File: src/rtl/dma_read_sched_if.sv
// ============================================================================
// Module   : dma_read_sched_if
// Brief    : Channel-side and engine-side signal bundle for dma_read_sched.
//            slave  = scheduler view, master = environment view.
// Revision : 1.0 - initial release
// ============================================================================
`default_nettype none

interface dma_read_sched_if #(
  parameter int NUM_CH = 2,
  parameter int CNT_W  = 16
);
  // Requester channels
  logic [NUM_CH-1:0]       ch_start;
  logic [NUM_CH*32-1:0]    ch_base_addr;
  logic [NUM_CH*32-1:0]    ch_stride;
  logic [NUM_CH*CNT_W-1:0] ch_count;
  logic [NUM_CH*26-1:0]    ch_length;
  logic [NUM_CH-1:0]       ch_busy;
  logic [NUM_CH-1:0]       ch_done;
  logic [NUM_CH-1:0]       ch_err;
  // DMA read engine
  logic                    dma_read_valid;
  logic [31:0]             dma_sa_config;
  logic [25:0]             dma_length_config;
  logic                    dma_idle;
  logic                    DMA_IRQ;

  modport slave (
    input  ch_start, ch_base_addr, ch_stride, ch_count, ch_length,
    input  dma_idle, DMA_IRQ,
    output ch_busy, ch_done, ch_err,
    output dma_read_valid, dma_sa_config, dma_length_config
  );

  modport master (
    output ch_start, ch_base_addr, ch_stride, ch_count, ch_length,
    output dma_idle, DMA_IRQ,
    input  ch_busy, ch_done, ch_err,
    input  dma_read_valid, dma_sa_config, dma_length_config
  );
endinterface

`default_nettype wire

File: src/rtl/dma_read_sched.sv
// ============================================================================
// Module   : dma_read_sched
// Brief    : Multi-channel strided read-job sequencer. Splits each job into
//            single transfers and round-robins the one DMA read engine
//            between channels, one transfer per grant.
//            Optional macro DMA_SCHED_TIMEOUT_EN adds a WAIT watchdog that
//            aborts the granted job after TIMEOUT_CYC cycles without IRQ.
// Revision : 1.0 - initial release
// ============================================================================
`default_nettype none

module dma_read_sched #(
  parameter int NUM_CH      = 2,
  parameter int CNT_W       = 16,
  parameter int TIMEOUT_CYC = 4096
) (
  input  logic           CLK,
  input  logic           RST,
  dma_read_sched_if.slave bus
);

  localparam int c_IDX_W = (NUM_CH > 1) ? $clog2(NUM_CH) : 1;

  typedef enum logic [1:0] {
    S_IDLE  = 2'd0,
    S_ISSUE = 2'd1,
    S_WAIT  = 2'd2
  } state_t;

  state_t               state_q;
  logic [c_IDX_W-1:0]   ptr_q;
  logic [c_IDX_W-1:0]   gnt_q;
  logic [NUM_CH-1:0]    busy_q;
  logic [NUM_CH-1:0]    done_q;
  logic                 valid_q;
  logic [31:0]          sa_q;
  logic [25:0]          len_out_q;

  // Per-channel job context
  logic [31:0]          addr_q   [NUM_CH];
  logic [31:0]          stride_q [NUM_CH];
  logic [25:0]          len_q    [NUM_CH];
  logic [CNT_W-1:0]     rem_q    [NUM_CH];

  logic [c_IDX_W-1:0]   gnt_d;
  logic                 gnt_vld_d;
  logic [c_IDX_W-1:0]   ptr_inc_d;

`ifdef DMA_SCHED_TIMEOUT_EN
  localparam int                c_WD_W    = $clog2(TIMEOUT_CYC + 1);
  localparam logic [c_WD_W-1:0] c_WD_LAST = c_WD_W'(TIMEOUT_CYC - 1);
  logic [c_WD_W-1:0]    wdog_q;
  logic [NUM_CH-1:0]    err_q;
  assign bus.ch_err = err_q;
`else
  logic w_unused_timeout;
  assign w_unused_timeout = |TIMEOUT_CYC;
  assign bus.ch_err       = '0;
`endif

  assign bus.ch_busy           = busy_q;
  assign bus.ch_done           = done_q;
  assign bus.dma_read_valid    = valid_q;
  assign bus.dma_sa_config     = sa_q;
  assign bus.dma_length_config = len_out_q;

  // Pointer follows the last granted channel, wrapping for any NUM_CH.
  assign ptr_inc_d = (gnt_q == c_IDX_W'(NUM_CH - 1)) ? '0 : gnt_q + c_IDX_W'(1);

  // Round-robin pick: lowest busy channel at/after the pointer, else lowest
  // busy channel below it. Arbitration only runs in IDLE, where nothing is
  // in flight, so busy alone means pending.
  always_comb begin
    gnt_vld_d = 1'b0;
    gnt_d     = '0;
    for (int i = NUM_CH - 1; i >= 0; i--) begin
      if (busy_q[i] && (i < int'(ptr_q))) begin
        gnt_vld_d = 1'b1;
        gnt_d     = c_IDX_W'(i);
      end
    end
    for (int i = NUM_CH - 1; i >= 0; i--) begin
      if (busy_q[i] && (i >= int'(ptr_q))) begin
        gnt_vld_d = 1'b1;
        gnt_d     = c_IDX_W'(i);
      end
    end
  end

  // Job acceptance, transfer sequencing FSM and completion bookkeeping.
  always_ff @(posedge CLK) begin
    if (!RST) begin
      state_q   <= S_IDLE;
      ptr_q     <= '0;
      gnt_q     <= '0;
      busy_q    <= '0;
      done_q    <= '0;
      valid_q   <= 1'b0;
      sa_q      <= '0;
      len_out_q <= '0;
      for (int i = 0; i < NUM_CH; i++) begin
        addr_q[i]   <= '0;
        stride_q[i] <= '0;
        len_q[i]    <= '0;
        rem_q[i]    <= '0;
      end
`ifdef DMA_SCHED_TIMEOUT_EN
      wdog_q <= '0;
      err_q  <= '0;
`endif
    end else begin
      valid_q <= 1'b0;
      done_q  <= '0;
`ifdef DMA_SCHED_TIMEOUT_EN
      err_q   <= '0;
`endif
      // A start is only honoured on an idle channel; a zero-count job
      // completes immediately without ever becoming busy.
      for (int i = 0; i < NUM_CH; i++) begin
        if (bus.ch_start[i] && !busy_q[i]) begin
          addr_q[i]   <= bus.ch_base_addr[i*32 +: 32];
          stride_q[i] <= bus.ch_stride[i*32 +: 32];
          len_q[i]    <= bus.ch_length[i*26 +: 26];
          rem_q[i]    <= bus.ch_count[i*CNT_W +: CNT_W];
          if (bus.ch_count[i*CNT_W +: CNT_W] == '0) begin
            done_q[i] <= 1'b1;
          end else begin
            busy_q[i] <= 1'b1;
          end
        end
      end

      case (state_q)
        S_IDLE: begin
          if (bus.dma_idle && gnt_vld_d) begin
            gnt_q     <= gnt_d;
            sa_q      <= addr_q[gnt_d];
            len_out_q <= len_q[gnt_d];
            valid_q   <= 1'b1;
            state_q   <= S_ISSUE;
          end
        end
        S_ISSUE: begin
          state_q <= S_WAIT;
`ifdef DMA_SCHED_TIMEOUT_EN
          wdog_q  <= '0;
`endif
        end
        S_WAIT: begin
          if (bus.DMA_IRQ) begin
            addr_q[gnt_q] <= addr_q[gnt_q] + stride_q[gnt_q];
            rem_q[gnt_q]  <= rem_q[gnt_q] - CNT_W'(1);
            if (rem_q[gnt_q] == CNT_W'(1)) begin
              busy_q[gnt_q] <= 1'b0;
              done_q[gnt_q] <= 1'b1;
            end
            ptr_q   <= ptr_inc_d;
            state_q <= S_IDLE;
          end
`ifdef DMA_SCHED_TIMEOUT_EN
          else if (wdog_q == c_WD_LAST) begin
            busy_q[gnt_q] <= 1'b0;
            done_q[gnt_q] <= 1'b1;
            err_q[gnt_q]  <= 1'b1;
            ptr_q         <= ptr_inc_d;
            state_q       <= S_IDLE;
          end else begin
            wdog_q <= wdog_q + c_WD_W'(1);
          end
`endif
        end
        default: state_q <= S_IDLE;
      endcase
    end
  end

endmodule

`default_nettype wire

File: src/flat_wrapper.sv
// flat-port wrapper written by rule: the top's interface ports become plain ports
module dma_read_sched_flat 
#(
  parameter int NUM_CH      = 2,
  parameter int CNT_W       = 16,
  parameter int TIMEOUT_CYC = 4096
)
  (CLK, RST, bus_ch_start, bus_ch_base_addr, bus_ch_stride, bus_ch_count, bus_ch_length, bus_dma_idle, bus_DMA_IRQ, bus_ch_busy, bus_ch_done, bus_ch_err, bus_dma_read_valid, bus_dma_sa_config, bus_dma_length_config);
  dma_read_sched_if #(.NUM_CH(NUM_CH), .CNT_W(CNT_W)) bus_i ();
  input  logic CLK;
  input  logic RST;
  input wire logic [$bits(bus_i.ch_start)-1:0] bus_ch_start;
  input wire logic [$bits(bus_i.ch_base_addr)-1:0] bus_ch_base_addr;
  input wire logic [$bits(bus_i.ch_stride)-1:0] bus_ch_stride;
  input wire logic [$bits(bus_i.ch_count)-1:0] bus_ch_count;
  input wire logic [$bits(bus_i.ch_length)-1:0] bus_ch_length;
  input wire logic [$bits(bus_i.dma_idle)-1:0] bus_dma_idle;
  input wire logic [$bits(bus_i.DMA_IRQ)-1:0] bus_DMA_IRQ;
  output wire logic [$bits(bus_i.ch_busy)-1:0] bus_ch_busy;
  output wire logic [$bits(bus_i.ch_done)-1:0] bus_ch_done;
  output wire logic [$bits(bus_i.ch_err)-1:0] bus_ch_err;
  output wire logic [$bits(bus_i.dma_read_valid)-1:0] bus_dma_read_valid;
  output wire logic [$bits(bus_i.dma_sa_config)-1:0] bus_dma_sa_config;
  output wire logic [$bits(bus_i.dma_length_config)-1:0] bus_dma_length_config;
  assign bus_i.ch_start = bus_ch_start;
  assign bus_i.ch_base_addr = bus_ch_base_addr;
  assign bus_i.ch_stride = bus_ch_stride;
  assign bus_i.ch_count = bus_ch_count;
  assign bus_i.ch_length = bus_ch_length;
  assign bus_i.dma_idle = bus_dma_idle;
  assign bus_i.DMA_IRQ = bus_DMA_IRQ;
  assign bus_ch_busy = bus_i.ch_busy;
  assign bus_ch_done = bus_i.ch_done;
  assign bus_ch_err = bus_i.ch_err;
  assign bus_dma_read_valid = bus_i.dma_read_valid;
  assign bus_dma_sa_config = bus_i.dma_sa_config;
  assign bus_dma_length_config = bus_i.dma_length_config;
  dma_read_sched #(.NUM_CH(NUM_CH), .CNT_W(CNT_W), .TIMEOUT_CYC(TIMEOUT_CYC)) u_core (.CLK(CLK), .RST(RST), .bus(bus_i));
endmodule
File: config.mk
export PLATFORM = asap7
export DESIGN_NAME = dma_read_sched_flat
export DESIGN_NICKNAME = d
export VERILOG_FILES = /design/src/rtl/dma_read_sched_if.sv /design/src/rtl/dma_read_sched.sv /design/src/flat_wrapper.sv
export SDC_FILE = /design/constraint.sdc
export NUM_CORES = 1
export LEC_CHECK = 0
export BUFFER_PORTS_ARGS = -buffer_cell BUFx2_ASAP7_75t_R
export CORE_MARGIN = 3
export CORE_UTILIZATION = 30
export CORNER = TC
export DETAILED_ROUTE_END_ITERATION = 16
export SETUP_SLACK_MARGIN = 10.0
export SLEW_MARGIN = 20
export SYNTH_ARGS = -nofsm -noshare
export SYNTH_HDL_FRONTEND = slang
export SYNTH_SLANG_ARGS = --single-unit
File: constraint.sdc
# times in ps, capacitances in fF
create_clock -name CLK -period 703 [get_ports CLK]
set_input_delay 70.3 -clock CLK [delete_from_list [all_inputs] [get_ports CLK]]
set_output_delay 70.3 -clock CLK [all_outputs]
set_load 1 [all_outputs]
==> impl_metrics.json <==
{
  "dieArea_sq_um": 1190,
  "setup_viol": 0,
  "slew_headroom_pct": 4.73,
  "cellLeakagePower_nw": 238,
  "area_growth_pct": 14.6,
  "grt_pass1_vias": 17300,
  "drtIter0Drc": 441,
  "ys.flop_type": "DFFHQNx1",
  "dpl_cell_area_sq_um": 263,
  "path_class": "register to register",
  "initial_core_util_pct": 30.5,
  "io_pins": 283,
  "whs_ps": 5.25,
  "yosysWarnings": 1,
  "placementRows": 104,
  "synth_most_common_cell": "INVx1",
  "path_buf_inv": 1,
  "postRouteAntennaNets": 0,
  "ys_ff_latch": 280,
  "critical_path_required_ps": 781,
  "cp_max_fo": 96,
  "finalWeightedCongestion": 0.579,
  "wl_per_cell_microns": 3.06,
  "cts_max_path_buffers": 3,
  "ctsHoldBuffers": 109,
  "start_kind": "register",
  "use_m3_pct": 13.6,
  "worstPathArrival_ps": 680,
  "final_cell_area_sq_um": 279,
  "final-max-slew-violation-count": 0,
  "fin_crit_sh_pct": 85.6,
  "worst-path-stages": 10,
  "cts_resized": 0,
  "pre_cts_ws_ps": 166,
  "setup_tns_ps": 0,
  "final_hold_viol_count": 0,
  "timing.critical_path.cells": "BUFx6f > AND2x2 > AO21x2 > XOR2x2 > AND4x1 > AND5x1 > NAND2x1 > OA211x2 > XNOR2x1 > AO221x1",
  "cp_top_family": "simple AND/OR/NAND/NOR gates",
  "cts.sinks": 280,
  "m3_length_microns": 3350,
  "grt_max_degree": 97,
  "synth_area_per_cell_sq_um": 0.125,
  "maxCapViolations": 0,
  "drive_gt1_share_pct": 44.5,
  "synth_commonest_cells": "284 x INVx1, 280 x DFFHQNx1, 153 x AND2x2, 120 x AO21x1, 119 x NAND2x1",
  "ys_top_cells_by_area": "DFFHQNx1 34%, AO22x1 6.4%, AND2x2 5.5%, INVx1 5.1%, AO221x1 4.9%",
  "min_period_ps": 602,
  "syn_inst": 1941,
  "holdPathStages": 2,
  "ys_seq_area_share_pct": 33.5,
  "dp.final_hpwl_microns": 5730,
  "synthDistinctLibCells": 49,
  "grt-busiest-layer": "M2",
  "port_buffers": 280,
  "use_m4_pct": 2.95,
  "crit_path_max_incr_delay_ps": 113,
  "wl_m2_microns": 2910,
  "grt_use_m2_pct": 16.3,
  "clock_skew_ps": 11.7,
  "drc": 0,
  "yosysTopAreaCell": "DFFHQNx1",
  "dr.pass1.iters": 4,
  "clk_pin_slew_ps": 16,
  "power_density_nw_per_um2": 4830,
  "cts_setup_buffers": 0,
  "mappedNetlistArea_sq_um": 244,
  "rsz0062_at_grt": "no",
  "track_usage_pct": 7.40,
  "cp_slowest_cell": "DFFHQNx3",
  "nFillCells": 3872,
  "clock.fmax_mhz": 1660,
  "cts-root-buf": "BUFx8",
  "die_w_microns": 34.5,
  "cts.htree.levels": 1,
  "crit_path_end_kind": "register",
  "globalRoute.totalOverflow": 0,
  "worstHoldStart": "bus_ch_length[2]",
  "synth_top_area_share_pct": 33.5,
  "synthArstFlopShare_pct": 0,
  "finalPower_mw": 1.35,
  "wl_m4_microns": 868,
  "worst_slack_ps": 101,
  "worstMarginPinSlew_ps": 305,
  "cts_tree": "done",
  "hold_class": "input port to register",
  "grt_pass1_wl_microns": 10900,
  "totalWireLength_microns": 7710,
  "die_y_microns": 34.5,
  "clock_latency_ps": 92,
  "vias": 19200,
  "diodes": 0,
  "coreArea_sq_um": 799,
  "cts-buffers-inserted": 18,
  "ir_drop_mv": 1.80,
  "viasPerCell": 7.60,
  "reg2reg_depth": 10,
  "finalNetCount": 2468,
  "status": "finished clean"
}
-- flip-flops by register name (all words and copies together), names as in the netlist, named ones only --
| name | flops |
|---|---|
| u_core.ptr_q | 1 |
| u_core.bus.ch_done | 2 |
| u_core.state_q | 2 |
| u_core.bus.dma_read_valid | 1 |
| u_core.bus.ch_busy | 2 |
| u_core.addr_q | 64 |
| u_core.gnt_q | 1 |
| u_core.rem_q | 32 |
| u_core.stride_q | 64 |
| u_core.bus.dma_sa_config | 32 |
| u_core.bus.dma_length_config | 26 |
| u_core.len_q | 52 |
-- placed cells by master (no fill, tap or decap), types with 4 or more instances in the layout --
cell type  instances
INVx1            284
AND4x1            28
AND2x2           153
AOI22x1            5
NOR2x1            38
BUFx2            397
BUFx16f           16
AND5x1             5
OR2x2             56
AO222x2            4
OAI21x1           20
AO32x1             7
BUFx3             12
XOR2x2            33
AOI21x1           29
XNOR2x2           63
BUFx4f             4
AND3x1            45
OAI22x1            7
AO22x1           118
AO31x2             4
DFFHQNx1         279
AOI211x1           5
OR3x1             29
AO21x1           119
OA22x2            17
OR4x1             15
OA21x2           108
MAJx2             27
NAND3x1            4
OR5x1              7
NAND2x1          119
OA211x2           83
AO221x1           82
-- final cells by class --
cell class,count,area (sq um),area share (%)
Tap cell,261,7.61,2.73
Sequential cell,280,81.7,29.3
Clock inverter,4,0.321,0.115
Tie cell,2,0.0875,0.0313
Timing Repair Buffer,412,30.4,10.9
Inverter,285,12.5,4.49
Clock buffer,27,7.41,2.65
Multi-Input combinational cell,1250,139,49.8
-- worst register-to-register path, stage delays in order (launching register included) --
cell and delay, ps:
DFFHQNx3 113, BUFx6f 51, AND2x2 157, AO21x2 32
XOR2x2 47, AND4x1 37, AND5x1 50, NAND2x1 11
OA211x2 39, XNOR2x1 24, AO221x1 30
-- worst paths after layout --
check,endpoint,slack (ps)
setup / recovery,u_core.addr_q[1][31],101
hold / removal,u_core.len_q[0][2],5
setup reg to reg,u_core.addr_q[1][31],101
hold reg to reg,u_core.len_q[0][20],64
-- cells by family (layout without fill, tap and decap cells) --
| logic type | after synthesis | count (layout) | share of synthesized area (%) |
|---|---|---|---|
| AOI/OAI and AO/OA | 620 | 620 | 30.4 |
| and+or+nand+nor | 504 | 504 | 18.7 |
| buffers and inverters | 410 | 728 | 9.34 |
| DFF | 280 | 280 | 33.5 |
| xor gates and xnor gates | 98 | 98 | 6.47 |
| adders and majority gates | 28 | 28 | 1.54 |
| other | 1 | 2 | 0.0180 |
-- stage by stage --
step / util, % / cells
final: 34.9 / 2521
after global routing: 34.9 / 2521
after CTS: 34.9 / 2513
after detailed placement: 32.9 / 2373
after global placement: 32.9 / 2373
after floorplan: - / 1942
-- power by group --
part           switching [mW]  internal (mW)  total (mW)
sequential             0.0425          0.526       0.569
combinational           0.179          0.199       0.379
clock                   0.179          0.223       0.402
-- routing by layer --
metal / vias up / part of all wire, %
M1: 7326 / -
M2: 10500 / 38
M3: 1135 / 43
M4: 243 / 11
M5: 2 / 7.5
M6: 0 / 0
M7: - / 0
(Power assumes the default switching activity.)
